The PDK used here is ASAP7 with modified .lib files: the timing, capacitance and power values were changed, while the .lef, .gds and wire RC files are unchanged. All results below are for the modified .lib, and differ from what the original PDK gives.

<file path="src/rtl/if_stage.sv">
// Instruction fetch: PC register, next-PC select and the IF/ID pipeline register.
// Latency: the word at imem_addr reaches d_inst one clk edge later.
// Backpressure: stall holds the PC and IF/ID; flush redirects and inserts a bubble.
module if_stage #(
    parameter logic [31:0] RESET_PC = 32'h0000_0000,
    parameter logic [31:0] NOP_INST = 32'h0000_0000
) (
    input  logic        clk,
    input  logic        rst,
    input  logic        stall,
    input  logic        flush,
    input  logic [1:0]  pcsrc,
    input  logic [31:0] bpc,
    input  logic [31:0] rpc,
    input  logic [31:0] jpc,
    output logic [31:0] imem_addr,
    input  logic [31:0] imem_data,
    output logic [31:0] d_inst,
    output logic [31:0] d_pc4,
    output logic        d_valid,
    output logic [5:0]  d_op,
    output logic [4:0]  d_rs,
    output logic [4:0]  d_rt,
    output logic [4:0]  d_rd,
    output logic [5:0]  d_func,
    output logic [15:0] d_imm,
    output logic [31:0] fetch_cnt
);

    typedef enum logic [1:0] {
        SEL_PC4 = 2'b00,
        SEL_BPC = 2'b01,
        SEL_RPC = 2'b10,
        SEL_JPC = 2'b11
    } pcsel_t;

    logic [31:0] pc;
    logic [31:0] pc4;
    logic [31:0] redirect_pc;

    assign pc4       = pc + 32'd4;
    assign imem_addr = pc;

    // Redirect target; only consulted on flush, so pcsrc is a don't-care otherwise.
    always_comb begin
        redirect_pc = pc4;
        case (pcsel_t'(pcsrc))
            SEL_PC4: redirect_pc = pc4;
            SEL_BPC: redirect_pc = bpc;
            SEL_RPC: redirect_pc = rpc;
            SEL_JPC: redirect_pc = jpc;
            default: redirect_pc = pc4;
        endcase
    end

    always_ff @(posedge clk) begin
        if (rst) begin
            pc        <= {RESET_PC[31:2], 2'b00};
            d_inst    <= NOP_INST;
            d_pc4     <= 32'd0;
            d_valid   <= 1'b0;
            fetch_cnt <= 32'd0;
        end else if (flush) begin
            pc        <= {redirect_pc[31:2], 2'b00};
            d_inst    <= NOP_INST;
            d_pc4     <= 32'd0;
            d_valid   <= 1'b0;
        end else if (!stall) begin
            pc        <= {pc4[31:2], 2'b00};
            d_inst    <= imem_data;
            d_pc4     <= pc4;
            d_valid   <= 1'b1;
            fetch_cnt <= fetch_cnt + 32'd1;
        end
    end

    assign d_op   = d_inst[31:26];
    assign d_rs   = d_inst[25:21];
    assign d_rt   = d_inst[20:16];
    assign d_rd   = d_inst[15:11];
    assign d_func = d_inst[5:0];
    assign d_imm  = d_inst[15:0];

endmodule

</file>
<file path="config.mk">
export PLATFORM = asap7
export DESIGN_NAME = if_stage
export DESIGN_NICKNAME = d
export VERILOG_FILES = /design/src/rtl/if_stage.sv
export SDC_FILE = /design/constraint.sdc
export NUM_CORES = 1
export LEC_CHECK = 0
export BUFFER_PORTS_ARGS = -buffer_cell BUFx2_ASAP7_75t_R
export CAP_MARGIN = 5
export CORE_MARGIN = 1
export CORE_UTILIZATION = 45
export CORNER = TC
export DETAILED_ROUTE_END_ITERATION = 10
export PLACE_DENSITY = 0.74
export REMOVE_ABC_BUFFERS = 1
export SYNTH_ARGS = -nofsm -noshare
export SYNTH_HDL_FRONTEND = slang
export SYNTH_SLANG_ARGS = --single-unit
export TC_NLDM_LIB_FILES = /design/modified/asap7sc7p5t_AO_RVT_TT_nldm_211120.lib /design/modified/asap7sc7p5t_INVBUF_RVT_TT_nldm_220122.lib /design/modified/asap7sc7p5t_OA_RVT_TT_nldm_211120.lib /design/modified/asap7sc7p5t_SIMPLE_RVT_TT_nldm_211120.lib /design/modified/asap7sc7p5t_SEQ_RVT_TT_nldm_220123.lib
</file>
<file path="constraint.sdc">
# times in ps, capacitances in fF
create_clock -name clk -period 280 [get_ports clk]
set_clock_uncertainty 20 [all_clocks]
set_input_delay 56 -clock clk [delete_from_list [all_inputs] [get_ports clk]]
set_output_delay 56 -clock clk [all_outputs]
set_load 1 [all_outputs]
</file>
<file path="asap7_excerpts/config.mk">
# From asap7/config.mk (excerpt)
# A value set with ?= is a default, which the design's own settings replace.
export DONT_USE_CELLS          = *x1p*_ASAP7* *xp*_ASAP7*
export DONT_USE_CELLS          += SDF* ICG*
export IO_PLACER_H             ?= M4
export IO_PLACER_V             ?= M5
export PLACE_DENSITY ?= 0.60
export MIN_ROUTING_LAYER       ?= M2
export MIN_CLK_ROUTING_LAYER   ?= M4
export MAX_ROUTING_LAYER       ?= M7
</file>
<file path="asap7_excerpts/tech.lef">
# From asap7/lef/asap7_tech_1x_201209.lef (excerpt)
LAYER M2
  TYPE ROUTING ;
  DIRECTION HORIZONTAL ;
  WIDTH 0.018 ;
  PITCH 0.045 0.036 ;
END M2
LAYER M3
  TYPE ROUTING ;
  DIRECTION VERTICAL ;
  PITCH 0.036 ;
  WIDTH 0.018 ;
END M3
LAYER M4
  TYPE ROUTING ;
  DIRECTION HORIZONTAL ;
  PITCH 0.048 ;
  WIDTH 0.024 ;
END M4
LAYER M5
  TYPE ROUTING ;
  DIRECTION VERTICAL ;
  PITCH 0.048 ;
  WIDTH 0.024 ;
END M5
LAYER M6
  TYPE ROUTING ;
  DIRECTION HORIZONTAL ;
  PITCH 0.064 ;
  WIDTH 0.032 ;
END M6
LAYER M7
  TYPE ROUTING ;
  DIRECTION VERTICAL ;
  PITCH 0.064 ;
  WIDTH 0.032 ;
  TYPE ROUTING ;
  DIRECTION VERTICAL ;
END M7
# From asap7/lef/asap7sc7p5t_28_R_1x_220121a.lef (excerpt)
SITE asap7sc7p5t
  CLASS CORE ;
  SIZE 0.054 BY 0.270 ;
END asap7sc7p5t
</file>
<file path="asap7_excerpts/setRC.tcl">
# From asap7/setRC.tcl (excerpt)
# kohm/um and fF/um, for estimates until the routed wires are extracted.
set_layer_rc -layer M2 -resistance 4.62311E-02 -capacitance 1.84542E-01
set_layer_rc -layer M3 -resistance 3.63251E-02 -capacitance 1.53955E-01
set_layer_rc -layer M4 -resistance 2.03083E-02 -capacitance 1.89434E-01
set_layer_rc -layer M5 -resistance 1.93005E-02 -capacitance 1.71593E-01
set_layer_rc -layer M6 -resistance 1.18619E-02 -capacitance 1.76146E-01
set_layer_rc -layer M7 -resistance 1.25311E-02 -capacitance 1.47030E-01
set_wire_rc -signal -resistance 3.23151E-02 -capacitance 1.73323E-01
set_wire_rc -clock -resistance 5.13971E-02 -capacitance 1.44549E-01
</file>
<file path="asap7_excerpts/modified/cells.lib">
/* Modified .lib (not the original ASAP7 values) */
/* An excerpt, not the whole library; the values are the modified ones that the flow read. Cells:
   for some kinds of gate, the type with the most total area after synthesis of run 1. Some cells of
   the worst setup path after synthesis of run 1 are included. Some of that path's arcs have their
   delay table, with only the index points near the path's slews and loads. Further tables are
   examples, with their first few index points only. Units and nominal conditions, the same in each
   file, are given once. Other cells, attributes and tables are omitted. */
/* /design/modified/asap7sc7p5t_AO_RVT_TT_nldm_211120.lib (modified) */
library (asap7sc7p5t_AO_RVT_TT_nldm_211120) {
  delay_model : table_lookup;
  capacitive_load_unit (1,ff);
  leakage_power_unit : "1pW";
  time_unit : "1ps";
  voltage_unit : "1V";
  nom_voltage : 0.7;
  lu_table_template (delay_template_7x7_x1) {
    variable_1 : input_net_transition;
    variable_2 : total_output_net_capacitance;
  }
  cell (AO21x1_ASAP7_75t_R) {
    area : 0.08748;
    leakage_power () {
      value : 191.706;
    }
    pin (Y) {
      direction : output;
      function : "(A1 * A2) + (B)";
      max_capacitance : 46.08;
      timing () {
        related_pin : "A1";
        timing_sense : positive_unate;
        timing_type : combinational;
        cell_rise (delay_template_7x7_x1) {
          index_1 ("5, 10");
          index_2 ("0.72, 1.44");
          values ( \
            "11.7799, 14.092", \
            "12.5627, 14.8737" \
          );
        }
      }
    }
    pin (A1) {
      direction : input;
      capacitance : 0.600507;
    }
    pin (A2) {
      direction : input;
      capacitance : 0.615622;
    }
    pin (B) {
      direction : input;
      capacitance : 0.616396;
    }
  }
}
/* /design/modified/asap7sc7p5t_INVBUF_RVT_TT_nldm_220122.lib (modified) */
library (asap7sc7p5t_INVBUF_RVT_TT_nldm_211120) {
  lu_table_template (delay_template_7x7_x1) {
    variable_1 : input_net_transition;
    variable_2 : total_output_net_capacitance;
  }
  power_lut_template (power_template_7x7_x1) {
    variable_1 : input_transition_time;
    variable_2 : total_output_net_capacitance;
  }
  cell (BUFx2_ASAP7_75t_R) {
    area : 0.0729;
    leakage_power () {
      value : 252.388;
    }
    pin (Y) {
      direction : output;
      function : "A";
      max_capacitance : 92.16;
      internal_power () {
        related_pin : "A";
        rise_power (power_template_7x7_x1) {
          index_1 ("5, 10");
          index_2 ("1.44, 2.88, 5.76");
          values ( \
            "0.180745, 0.189388, 0.197193", \
            "0.176954, 0.18488, 0.193719" \
          );
        }
      }
    }
    pin (A) {
      direction : input;
      capacitance : 0.427423;
    }
  }
  cell (BUFx3_ASAP7_75t_R) {
    area : 0.08748;
    pin (Y) {
      direction : output;
      function : "A";
      max_capacitance : 92.16;
      timing () {
        related_pin : "A";
        timing_sense : positive_unate;
        timing_type : combinational;
        cell_fall (delay_template_7x7_x1) {
          index_1 ("5, 10, 20");
          index_2 ("5.76, 11.52");
          values ( \
            "17.4216, 22.5421", \
            "18.7292, 23.8671", \
            "21.5391, 26.5466" \
          );
        }
      }
    }
    pin (A) {
      direction : input;
      capacitance : 0.503672;
    }
  }
  cell (BUFx6f_ASAP7_75t_R) {
    area : 0.1458;
    pin (Y) {
      direction : output;
      function : "A";
      max_capacitance : 184.32;
      timing () {
        related_pin : "A";
        timing_sense : positive_unate;
        timing_type : combinational;
        cell_fall (delay_template_7x7_x1) {
          index_1 ("5, 10");
          index_2 ("2.88, 5.76");
          values ( \
            "12.209, 13.9403", \
            "13.6181, 15.3509" \
          );
        }
      }
    }
    pin (A) {
      direction : input;
      capacitance : 0.962296;
    }
  }
  cell (INVx1_ASAP7_75t_R) {
    area : 0.04374;
    leakage_power () {
      value : 60.879;
    }
    pin (Y) {
      direction : output;
      function : "!A";
      max_capacitance : 46.08;
      timing () {
        related_pin : "A";
        timing_sense : negative_unate;
        timing_type : combinational;
        cell_rise (delay_template_7x7_x1) {
          index_1 ("5, 10");
          index_2 ("0.72, 1.44");
          values ( \
            "7.04529, 10.0381", \
            "8.87335, 11.8482" \
          );
        }
      }
      internal_power () {
        related_pin : "A";
        rise_power (power_template_7x7_x1) {
          index_1 ("5, 10");
          index_2 ("0.72, 1.44");
          values ( \
            "0.108203, 0.111034", \
            "0.103451, 0.106122" \
          );
        }
      }
    }
    pin (A) {
      direction : input;
      capacitance : 0.60133;
    }
  }
}
/* /design/modified/asap7sc7p5t_OA_RVT_TT_nldm_211120.lib (modified) */
library (asap7sc7p5t_OA_RVT_TT_nldm_211120) {
  lu_table_template (delay_template_7x7_x1) {
    variable_1 : input_net_transition;
    variable_2 : total_output_net_capacitance;
  }
  cell (OA211x2_ASAP7_75t_R) {
    area : 0.11664;
    leakage_power () {
      value : 320.061;
    }
    pin (Y) {
      direction : output;
      function : "(A1 * B * C) + (A2 * B * C)";
      max_capacitance : 92.16;
      timing () {
        related_pin : "A2";
        timing_sense : positive_unate;
        timing_type : combinational;
        cell_rise (delay_template_7x7_x1) {
          index_1 ("10, 20");
          index_2 ("1.44, 2.88, 5.76");
          values ( \
            "20.4771, 23.6219, 28.8639", \
            "22.7929, 25.9612, 31.1976" \
          );
        }
      }
    }
    pin (A1) {
      direction : input;
      capacitance : 0.400235;
    }
    pin (A2) {
      direction : input;
      capacitance : 0.423865;
    }
    pin (B) {
      direction : input;
      capacitance : 0.322926;
    }
    pin (C) {
      direction : input;
      capacitance : 0.331652;
    }
  }
}
/* /design/modified/asap7sc7p5t_SIMPLE_RVT_TT_nldm_211120.lib (modified) */
library (asap7sc7p5t_SIMPLE_RVT_TT_nldm_211120) {
  lu_table_template (delay_template_7x7_x1) {
    variable_1 : input_net_transition;
    variable_2 : total_output_net_capacitance;
  }
  cell (AND2x2_ASAP7_75t_R) {
    area : 0.08748;
    leakage_power () {
      value : 301.07;
    }
    pin (Y) {
      direction : output;
      function : "(A * B)";
      max_capacitance : 92.16;
      timing () {
        related_pin : "A";
        timing_sense : positive_unate;
        timing_type : combinational;
        cell_rise (delay_template_7x7_x1) {
          index_1 ("5, 10, 20");
          index_2 ("1.44, 2.88, 5.76");
          values ( \
            "14.9124, 17.6622, 22.4398", \
            "15.842, 18.5835, 23.3795", \
            "17.6136, 20.3504, 25.1342" \
          );
        }
      }
    }
    pin (A) {
      direction : input;
      capacitance : 0.386661;
    }
    pin (B) {
      direction : input;
      capacitance : 0.421058;
    }
  }
  cell (NAND2x1_ASAP7_75t_R) {
    area : 0.08748;
    leakage_power () {
      value : 164.224;
    }
    pin (Y) {
      direction : output;
      function : "(!A) + (!B)";
      max_capacitance : 46.08;
      timing () {
        related_pin : "A";
        timing_sense : negative_unate;
        timing_type : combinational;
        cell_rise (delay_template_7x7_x1) {
          index_1 ("5, 10, 20");
          index_2 ("0.72, 1.44, 2.88");
          values ( \
            "5.91495, 7.60454, 10.9", \
            "6.89272, 8.63778, 11.9222", \
            "8.9779, 10.6901, 14.0152" \
          );
        }
      }
    }
    pin (A) {
      direction : input;
      capacitance : 1.14861;
    }
    pin (B) {
      direction : input;
      capacitance : 1.14878;
    }
  }
  cell (NOR2x1_ASAP7_75t_R) {
    area : 0.08748;
    leakage_power () {
      value : 86.9866;
    }
    pin (Y) {
      direction : output;
      function : "(!A * !B)";
      max_capacitance : 46.08;
      timing () {
        related_pin : "A";
        timing_sense : negative_unate;
        timing_type : combinational;
        cell_rise (delay_template_7x7_x1) {
          index_1 ("5, 10");
          index_2 ("0.72, 1.44, 2.88");
          values ( \
            "5.60268, 7.29635, 10.6329", \
            "6.51035, 8.2174, 11.5713" \
          );
        }
      }
    }
    pin (A) {
      direction : input;
      capacitance : 0.821115;
    }
    pin (B) {
      direction : input;
      capacitance : 0.834088;
    }
  }
  cell (OR2x2_ASAP7_75t_R) {
    area : 0.08748;
    leakage_power () {
      value : 238.796;
    }
    pin (Y) {
      direction : output;
      function : "(A) + (B)";
      max_capacitance : 92.16;
    }
    pin (A) {
      direction : input;
      capacitance : 0.516851;
    }
    pin (B) {
      direction : input;
      capacitance : 0.531179;
    }
  }
  cell (OR4x1_ASAP7_75t_R) {
    area : 0.10206;
    pin (Y) {
      direction : output;
      function : "(A) + (B) + (C) + (D)";
      max_capacitance : 46.08;
      timing () {
        related_pin : "C";
        timing_sense : positive_unate;
        timing_type : combinational;
        cell_fall (delay_template_7x7_x1) {
          index_1 ("10, 20, 40");
          index_2 ("0.72, 1.44");
          values ( \
            "21.1026, 23.4229", \
            "22.2549, 24.5839", \
            "24.4541, 26.7756" \
          );
        }
      }
      timing () {
        related_pin : "D";
        timing_sense : positive_unate;
        timing_type : combinational;
        cell_fall (delay_template_7x7_x1) {
          index_1 ("5, 10, 20");
          index_2 ("0.72, 1.44, 2.88, 5.76");
          values ( \
            "20.9042, 23.2245, 26.9859, 33.2836", \
            "21.4802, 23.7934, 27.5542, 33.854", \
            "22.5429, 24.868, 28.6284, 34.9242" \
          );
        }
      }
    }
    pin (A) {
      direction : input;
      capacitance : 0.608098;
    }
    pin (B) {
      direction : input;
      capacitance : 0.562892;
    }
    pin (C) {
      direction : input;
      capacitance : 0.558733;
    }
    pin (D) {
      direction : input;
      capacitance : 0.578577;
    }
  }
  cell (TIELOx1_ASAP7_75t_R) {
    area : 0.04374;
    leakage_power () {
      value : 3.29462;
    }
    pin (L) {
      direction : output;
      function : "0";
    }
  }
  cell (XNOR2x2_ASAP7_75t_R) {
    area : 0.16038;
    leakage_power () {
      value : 319.325;
    }
    pin (Y) {
      direction : output;
      function : "(A * B) + (!A * !B)";
      max_capacitance : 92.16;
      timing () {
        related_pin : "A";
        timing_sense : positive_unate;
        timing_type : combinational;
        when : "B";
        cell_rise (delay_template_7x7_x1) {
          index_1 ("5, 10, 20");
          index_2 ("1.44, 2.88");
          values ( \
            "13.4065, 15.669", \
            "14.1133, 16.3756", \
            "15.4897, 17.7444" \
          );
        }
      }
    }
    pin (A) {
      direction : input;
      capacitance : 0.807304;
    }
    pin (B) {
      direction : input;
      capacitance : 0.780489;
    }
  }
}
/* /design/modified/asap7sc7p5t_SEQ_RVT_TT_nldm_220123.lib (modified) */
library (asap7sc7p5t_SEQ_RVT_TT_nldm_220123) {
  lu_table_template (delay_template_7x7) {
    variable_1 : input_net_transition;
    variable_2 : total_output_net_capacitance;
  }
  power_lut_template (passive_power_template_7x1) {
    variable_1 : input_transition_time;
  }
  cell (DFFHQNx1_ASAP7_75t_R) {
    area : 0.2916;
    leakage_power () {
      value : 213.655;
    }
    pin (QN) {
      direction : output;
      function : "IQN";
      max_capacitance : 46.08;
      timing () {
        related_pin : "CLK";
        timing_sense : non_unate;
        timing_type : rising_edge;
        cell_rise (delay_template_7x7) {
          index_1 ("5, 10, 20");
          index_2 ("0.72, 1.44");
          values ( \
            "27.6625, 30.5375", \
            "28.6807, 31.5589", \
            "30.6031, 33.4821" \
          );
        }
      }
    }
    pin (CLK) {
      direction : input;
      capacitance : 0.446252;
      internal_power () {
        when : "(!D * !QN)";
        fall_power (passive_power_template_7x1) {
          index_1 ("5, 10, 20");
          values ( \
            "0.510715, 0.50766, 0.50241" \
          );
        }
      }
    }
    pin (D) {
      direction : input;
      capacitance : 0.525293;
    }
    ff (IQN,IQNN) {
      clocked_on : "CLK";
      next_state : "!D";
    }
  }
}
</file>
# results with the modified .lib
Word level (Yosys, flattened, before mapping)
Index checks and enable logic that the tools add are counted.
{ "totals": {"latch_bits": 0, "reg_bits": 127, "n_memories": 0, "inputBits": 134, "rom_bits": 0, "ram_bits": 0} }
{ "classes": {"eq_ne": 4, "addsub": 2, "n_mux": 3, "n_mul": 0, "n_reduce_logical": 3, "n_lt_le_gt_ge": 0, "shift": 0, "bitwise_logic": 2, "n_div": 0} }
{ "op_table": {"columns": ["op", "count"], "rows": [
  ["one-hot mux 32 bit (4 select lines)", 1],
  ["two-way mux 32 bit", 2],
  ["adder 32 x 1 -> 32 bit, second input constant", 1],
  ["adder 32 x 3 -> 32 bit, second input constant", 1],
  ["== test 2 bit, second input constant", 2],
  ["== test 2 x 1 -> 1 bit, second input constant", 1],
  ["logical NOT 2 bit", 1],
  ["inequality test 2 x 1 -> 1 bit, second input constant", 1],
  ["inverter 1 bit", 2],
  ["AND reduction 2 bit", 1],
  ["OR reduction 2 bit", 1]
]} }

Longest topological paths before layout
Gate-level depths: netlist of run 1.
{ "logic_depth": {"ltp_word": 3, "mapped_depth": 9, "mapped_depth_nobuf": 6} }

Worst setup path before layout of run 1
No wires, ideal clock.
{ "synth_timing": {"path_kind": "input port to flip-flop", "start": "in flush", "end": "reg fetch_cnt[21]", "path_buffers": 3, "arrival_time_ps": 228.5, "setup_time_ps": 6.4, "setup_slack_ps": 25.0, "t_required_ps": 253.6, "path_stages": 9, "cell_sequence": "BUFx6f > OR5x1 > OR4x1 > BUFx3 > OR4x1 > OR3x1 > INVx1 > OA211x2 > BUFx3"} }
{ "synth_via": {"elab_chain_cells": 2} }
{ "synth_rtl": {"columns": ["element", "line_no", "source"], "rows": [
  ["from (decl)", "11", "input logic flush,"],
  ["inverter 1 bit (no source line)", null, null],
  ["AND reduction 2 bit (no source line)", null, null],
  ["to (signal assigned)", "73", "fetch_cnt <= fetch_cnt + 32'd1;"],
  ["to (decl)", "27", "output logic [31:0] fetch_cnt"]
]} }
No other way between the ends.
A chain may end at the register's enable or synchronous reset.

Worst setup path in the final report of run 1
{ "layout_timing": {"start": "reg pc[5], in the netlist imem_addr[5]", "end": "reg pc[31], in the netlist imem_addr[31]"} }
{ "layout_via": {"elab_chain_cells": 3, "word_cells_on_any_way": 4} }
{ "layout_rtl": {"columns": ["element", "line_no", "source"], "rows": [
  ["from (decl)", "37", "logic [31:0] pc;"],
  ["from (signal assigned)", "58", "pc <= {RESET_PC[31:2], 2'b00};"],
  ["from (signal assigned)", "64", "pc <= {redirect_pc[31:2], 2'b00};"],
  ["from (signal assigned)", "69", "pc <= {pc4[31:2], 2'b00};"],
  ["adder 32 x 3 -> 32 bit *", "41", "assign pc4 = pc + 32'd4;"],
  ["one-hot mux 32 bit (4 select lines) or two-way mux 32 bit (tied branches)", "47, 68", null],
  ["two-way mux 32 bit *", "63", "end else if (flush) begin"]
]} }
Mark *: on every way between the ends. The rest lies on a longest branch, timed or not. The select of a mux whose other input is x is not followed.

The excerpt's cells in the synthesized netlist of run 1
{ "synth_cells_by_type": {"columns": ["cell_type", "count", "area_um2"], "rows": [
  ["DFFHQNx1", 125, 36.450],
  ["BUFx2", 151, 11.008],
  ["INVx1", 144, 6.299],
  ["OA211x2", 49, 5.715],
  ["AND2x2", 60, 5.249],
  ["AO21x1", 59, 5.161],
  ["OR2x2", 49, 4.287],
  ["NAND2x1", 42, 3.674],
  ["OR4x1", 21, 2.143],
  ["NOR2x1", 22, 1.925],
  ["XNOR2x2", 10, 1.604],
  ["BUFx3", 3, 0.262],
  ["BUFx6f", 1, 0.146],
  ["TIELOx1", 1, 0.044],
  ["types not in the excerpt (16)", 198, 22.409],
  ["total", 935, 106.376]
]} }

Worst setup path after synthesis of run 1, arc by arc
No wires, ideal clock.
{ "synth_path_start": {"path_kind": "input port to flip-flop", "input_arrival_ps": 56.0} }
{ "synth_path_arcs": {"columns": ["cell_type", "pins", "edges", "in_slew_ps", "load_fF", "cell_delay_ps", "t_out_ps"], "rows": [
  ["BUFx6f", "A -> Y", "fall -> fall", 0.0, 5.10, 12.1, 68.1],
  ["OR5x1", "E -> Y", "fall -> fall", 8.1, 3.23, 33.8, 102.0],
  ["OR4x1", "C -> Y", "fall -> fall", 19.3, 0.50, 21.5, 123.4],
  ["BUFx3", "A -> Y", "fall -> fall", 7.1, 6.01, 18.2, 141.7],
  ["OR4x1", "D -> Y", "fall -> fall", 13.9, 2.47, 26.9, 168.6],
  ["OR3x1", "B -> Y", "fall -> fall", 14.8, 1.12, 18.1, 186.6],
  ["INVx1", "A -> Y", "fall -> rise", 8.4, 1.36, 10.9, 197.5],
  ["OA211x2", "A2 -> Y", "rise -> rise", 15.0, 0.50, 19.6, 217.1],
  ["BUFx3", "A -> Y", "rise -> rise", 7.8, 0.53, 11.4, 228.5]
]} }
{ "synth_capture": {"arrival_time_ps": 228.5, "t_required_ps": 253.5, "setup_slack_ps": 25.0} }

# results with the modified .lib
==> impl_metrics.yaml, run 1 <==
yosys:
  syn_avg_cell_area_um2: 0.114
  synthArstFlopShare: 0
  synth_flop_cell: "DFFHQNx1"
  synth.cell_area_um2: 106
  synth_area_leaders: "DFFHQNx1, BUFx2, INVx1"
  yosysTopAreaCellShare: 0.343
  ys_seq_area_frac: 0.343
  yosysTopAreaCell: "DFFHQNx1"
  yosys_warnings: 1
  synthDistinctLibCells: 30
  ys_seq_elements: 125
  netlist_instances: 935
final_layout:
  final_core_util: 0.549
  ff_latch_area_um2: 36.5
  syn_to_final_growth_pct: 19.6
  layout_common_cells: "BUFx2, INVx1, DFFHQNx1"
  drive_above_1_share: 0.473
  final_common_cell: "BUFx2"
  multi_input_area_um2: 52.2
  final_nets: 1253
  fillCellCount: 1334
  antennaDiodeCount: 0
power_and_ir_drop:
  power_switching_w: 0.000349
  internal_power_w: 0.000931
  vdd_drop_max_uv: 3660
  leakage_nw: 188
  power.share.sequential: 0.403
  total_power_w: 0.00128
  swShare: 0.273
  combPwrFrac: 0.180
  power_frac_clock: 0.417
  power.density_nw_per_um2: 10100
sta:
  worst_slew_pin_slew_ps: 114
  fin_crit_ps: 233
  finalMaxSlewViolations: 0
  setup_viol: 0
  fin_crit_sh: 0.833
  max-slew-margin-rel: 0.644
  hold_viol_final: 0
  fmax_mhz: 4290
  rsz0062_at_grt: "no"
  fin_tns_setup_ps: 0
setup_path:
  critPathArrivalTime_ps: 267
  reg2reg_to: "imem_addr[31]"
  ff2ff_path_depth: 6
  reg2reg_slack_ps: 47
  crit_slowest_cell: "OR5x1"
  r2r-start: "imem_addr[5]"
  crit_top_cell: "OR3x1"
  cpPeakStageDelay_ps: 46
  cp_cell_sequence: "OR5x1 -> OR3x1 -> OR4x1 -> OR3x1 -> AO21x1 -> OA211x2"
  critical_path_required_ps: 314
  path_delay_family: "simple AND/OR/NAND/NOR gates"
  critPathKind: "flop to flop"
  cp.buffers_inverters: 0
  path_max_fanout: 12
  critPathCaptureType: "flop"
  cp-start-kind: "flop"
  critical_path.startpoint: "imem_addr[5]"
clock_network:
  cts_resized: 0
  h-tree-depth: 4
  cts.path.max_buffers: 2
  cts_setup_buffers: 0
  postCtsHoldBufs: 1
  cts_tree: "built"
  cts-root-buf: "BUFx4"
  clock-sinks: 125
  clkTransAtPathRegs_ps: 13
  clock_latency_ps: 59
  numCtsBuffers: 17
worst_hold_path:
  hp-class: "input port to flop"
  worstHoldStart: "bpc[22]"
  min_to: "imem_addr[22]"
  min_path_cells: 4
route:
  dr.pass1.iters: 4
  route.detailed.drc: 0
  vias: 8636
  viasPerCell: 6.94
  detail_route.wl_per_cell_um: 2.19
  drt_iter0_markers: 188
  routed_wl_um: 2720
  antenna_left: 0
grt:
  grt_max_degree: 56
  grt-ovfl-total: 0
  grt_pass1_vias: 8012
  grtUsageTotal: 0.107
  grt_pass1_wl_um: 4160
floorplan:
  die_area_um2: 302
  start_util: 0.459
  core_region_area_um2: 232
  die_h_um: 17.4
  row_count: 56
  io_pins: 306
  fp.dieW_um: 17.4
flow_run:
  drv_cap: 0
outcome:
  status: "finished, final reports clean"
placed_design:
  portBuffers: 295
  gp_congestion: 0.572
  hpwl_um: 2080
[tightest hold or removal path, cell delays in order]
cell and delay [ps]:
BUFx2 12, OAI22x1 7, AO221x1 16, AOI21x1 5
[power by group through the flow]
stage                     sequential [W]  combinational (W)  clock [W]
after floorplan                 0.000524           0.000131          0
after global placement          0.000527           0.000229          0
after detailed placement        0.000527           0.000230          0
after CTS                       0.000517           0.000231   0.000538
after global routing            0.000517           0.000242   0.000556
final                           0.000516           0.000230   0.000534
[sequential cells by signal, indices dropped and copies added, names as in the netlist]
| name | count |
|---|---|
| d_valid | 1 |
| fetch_cnt | 32 |
| d_pc4 | 30 |
| d_inst | 32 |
| imem_addr | 30 |
[worst max-delay path by stage]
stage / end / slack [ps] / cells after the start
floorplan: imem_addr[8] / -39 / 6
detailed placement: fetch_cnt[25] / 29 / 7
global route: imem_addr[31] / 42 / 6
finish: imem_addr[31] / 47 / 6
global placement: fetch_cnt[25] / 28 / 7
CTS: imem_addr[31] / 45 / 6
[cells in the mapped netlist (16+ instances only)]
| master | instances |
|---|---|
| BUFx2 | 151 |
| INVx1 | 144 |
| DFFHQNx1 | 125 |
| AND2x2 | 60 |
| AO21x1 | 59 |
| OA211x2 | 49 |
| OR2x2 | 49 |
| NAND2x1 | 42 |
| OR3x1 | 39 |
| AND3x1 | 35 |
| NOR2x1 | 22 |
| OR4x1 | 21 |
| OAI22x1 | 20 |
| AO221x1 | 19 |
| OAI21x1 | 16 |
[per-stage QoR]
stage                     setup slack [ps]  cells  hold slack (ps)  area (µm²)
after floorplan                      -38.9    783             11.8        95.1
after global placement                28.1   1211             13.0         122
after detailed placement              28.6   1211             13.4         122
after CTS                             44.7   1244             6.18         127
after global routing                  42.1   1244             7.52         127
final                                 46.8   1244             9.74         127
[cells by family after synthesis]
kind of cell    Yosys count  synth area share
compound gates          224             0.243
xor+xnor                 11            0.0166
buf+inv                 299             0.167
flops                   125             0.343
other cells               1          0.000411
simple gates            275             0.231
[layout make-up]
cell class	count	share of cell area
Inverter	144	0.0495
Clock buffer	20	0.0299
Tie cell	4	0.00138
Tap cell	112	0.0257
Timing Repair Buffer	317	0.189
Multi-Input combinational cell	510	0.410
Clock inverter	12	0.00837
Sequential cell	125	0.287
[routing by layer]
layer | vias up | GRT usage | routed length (µm)
M7 | - | 0 | 0
M4 | 131 | 0.0503 | 377
M6 | 0 | 0 | 0
M3 | 618 | 0.195 | 1180
M5 | 0 | 0.0313 | 107
M1 | 3393 | - | -
M2 | 4494 | 0.252 | 1060
Power figures use the tool's default switching activity.
==> run 2, diff against run 1 <==
--- a/config.mk
+++ b/config.mk
@@ -5,13 +5,14 @@
 export SDC_FILE = /design/constraint.sdc
 export NUM_CORES = 1
 export LEC_CHECK = 0
+export ABC_AREA = 1
 export BUFFER_PORTS_ARGS = -buffer_cell BUFx2_ASAP7_75t_R
 export CAP_MARGIN = 5
 export CORE_MARGIN = 1
 export CORE_UTILIZATION = 45
 export CORNER = TC
 export DETAILED_ROUTE_END_ITERATION = 10
-export PLACE_DENSITY = 0.74
+export PLACE_DENSITY = 0.75
 export REMOVE_ABC_BUFFERS = 1
 export SYNTH_ARGS = -nofsm -noshare
 export SYNTH_HDL_FRONTEND = slang
==> constraint.sdc (replaced) <==
# times in ps, capacitances in fF
create_clock -name clk -period 208 [get_ports clk]
set_clock_uncertainty 20 [all_clocks]
set_input_delay 41.6 -clock clk [delete_from_list [all_inputs] [get_ports clk]]
set_output_delay 41.6 -clock clk [all_outputs]
set_load 1 [all_outputs]
# results with the modified .lib
==> run 2 against run 1 <==
Cell area up 17%. Area after synthesis grew 12%. Total power grew 40%. Critical path depth decreased by 4. Clock power rose by 32%.
==> impl_metrics.yaml, run 2 <==
sta:
  hold_viol_final: 0
  setup_viol: 0
  setup_ws_ps: 8.93
  fmax_mhz: 5020
  worst_slew_pin_slew_ps: 84.7
  fin_crit_ps: 199
  fin_crit_sh: 0.957
  finalMaxSlewViolations: 0
  max-slew-margin-rel: 0.735
  rsz0062_at_grt: "no"
power_and_ir_drop:
  vdd_drop_max_uv: 8240
  power.density_nw_per_um2: 12100
  leakage_nw: 196
  total_power_w: 0.00179
yosys:
  ys_top_cells_by_count: "NOR2x1, INVx1, DFFHQNx1"
  yosys_warnings: 1
  synthDistinctLibCells: 38
  ys_seq_elements: 125
  syn_avg_cell_area_um2: 0.116
  yosysTopAreaCellShare: 0.305
  ys_seq_area_frac: 0.305
  yosysTopAreaCell: "DFFHQNx1"
  synth.cell_area_um2: 120
  synthArstFlopShare: 0
  synth_most_common_cell: "NOR2x1"
  netlist_instances: 1035
  synth_area_leaders: "DFFHQNx1, NOR2x1, OA21x2"
  synth_flop_cell: "DFFHQNx1"
setup_path:
  reg2reg_to: "imem_addr[16]"
  critPathCaptureType: "output port"
  cp_cell_sequence: "INVx1 -> BUFx2"
  cpPeakStageDelay_ps: 41
  path_max_fanout: 5
  reg2reg_slack_ps: 20
  critical_path_required_ps: 146
  cp.buffers_inverters: 2
  critPathKind: "flop to output port"
  path_delay_family: "flip-flops"
  crit_slowest_cell: "DFFHQNx1"
  cp-start-kind: "flop"
  ff2ff_path_depth: 9
  r2r-start: "imem_addr[6]"
  critPathArrivalTime_ps: 137
route:
  wl_m3_um: 1360
  vias: 9634
  antenna_left: 0
  route.detailed.drc: 0
  viasPerCell: 6.58
  detail_route.wl_per_cell_um: 2.07
  routed_wl_um: 3030
  drt-m2-wl_um: 1180
  drt_iter0_markers: 174
  dr.pass1.iters: 4
  wl_m4_um: 372
final_layout:
  antennaDiodeCount: 0
  final_core_util: 0.564
  drive_above_1_share: 0.432
  ff_latch_area_um2: 36.5
  stdcell_area_um2: 149
  syn_to_final_growth_pct: 24.3
  largestRegisters: "d_inst (32), fetch_cnt (32)"
  fillCellCount: 1439
  multi_input_area_um2: 67.8
  layout_common_cells: "BUFx2, NOR2x1, INVx1"
  final_nets: 1465
  final_common_cell: "BUFx2"
floorplan:
  core_region_area_um2: 263
  start_util: 0.454
  die_area_um2: 335
  io_pins: 306
  fp.dieW_um: 18.3
  row_count: 60
  die_h_um: 18.3
grt:
  grt_pass1_wl_um: 4620
  top_usage_layer: "M2"
  grtUsagem3: 0.201
  gr-usage-m2: 0.253
  grt-ovfl-total: 0
  grtUsageTotal: 0.107
  grt_pass1_vias: 9060
  use_m4: 0.0408
  grt_max_degree: 61
worst_hold_path:
  worstHoldStart: "rst"
  min_path_cells: 3
  hp-class: "input port to flop"
  min_to: "imem_addr[31]"
flow_run:
  drv_cap: 0
clock_network:
  clock-sinks: 125
  numCtsBuffers: 17
  cts-root-buf: "BUFx4"
  clkTransAtPathRegs_ps: 11
  cts_tree: "built"
  clock_latency_ps: 58
  h-tree-depth: 4
  cts_setup_buffers: 0
  cts.path.max_buffers: 2
placed_design:
  hpwl_um: 2330
  pre_cts_slack_ps: 14.3
  dpl-instance-area_um2: 139
  gp_congestion: 0.553
  portBuffers: 295
outcome:
  status: "finished, final reports clean"
-- run 2: cell type report --
| type | instances | area share |
|---|---|---|
| Multi-Input combinational cell | 653 | 0.456 |
| Tie cell | 4 | 0.00118 |
| Timing Repair Buffer | 389 | 0.198 |
| Sequential cell | 125 | 0.245 |
| Clock inverter | 13 | 0.00746 |
| Inverter | 141 | 0.0432 |
| Clock buffer | 19 | 0.0246 |
| Tap cell | 120 | 0.0235 |
-- run 2: per-layer routing --
metal  vias to the layer above  part of all wire
M1                        3833                 -
M2                        5045              0.39
M3                         615              0.45
M4                         141              0.12
M5                           0             0.039
M6                           0                 0
M7                           -                 0
-- run 2: power by group --
part	switching [W]	total, W	internal (W)	leakage (nW)
logic	0.000185	0.000386	0.000201	159
registers	0.0000282	0.000701	0.000673	25.9
clock network	0.000307	0.000706	0.000399	11.6
-- run 2: through the flow --
step	hold slack [ps]	std cells	TNS [ps]
5_1_grt	0.0184	1464	0
3_5_place_dp	18.5	1372	0
6_report	1.77	1464	0
4_1_cts	0.664	1463	0
3_3_place_gp	17.8	1372	0
2_1_floorplan	15.4	923	-3362
-- run 2: worst max path at each step --
stage	end	startpoint	depth (start not counted)
2_1_floorplan	imem_addr[10]	pcsrc[0]	5
3_3_place_gp	d_pc4[18]	stall	5
3_5_place_dp	d_pc4[10]	stall	5
4_1_cts	imem_addr[22]	imem_addr[22]	2
5_1_grt	imem_addr[24]	imem_addr[24]	2
6_report	imem_addr[24]	imem_addr[24]	2
-- run 2: timing repair --
action                                  4_1_cts  5_1_grt
hold buffers                                 59        1
hold endpoints to repair                     44        1
endpoints found under the setup margin        0        1
resized for setup                             0        1
-- run 2: kinds of logic after synthesis --
logic type / synth area share
flip-flops: 0.305
other: 0.000366
XOR/XNOR: 0.0215
buffers and inverters: 0.128
AND/OR/NAND/NOR: 0.324
AO/OA/AOI/OAI: 0.222
-- run 2: worst register-to-register path: cells and delay by family (launching register included) --
family | cells | stage delay (ps)
flops | 1 | 46
buf+inv | 1 | 14
xor+xnor | 1 | 23
compound gates | 2 | 15
simple gates | 5 | 60
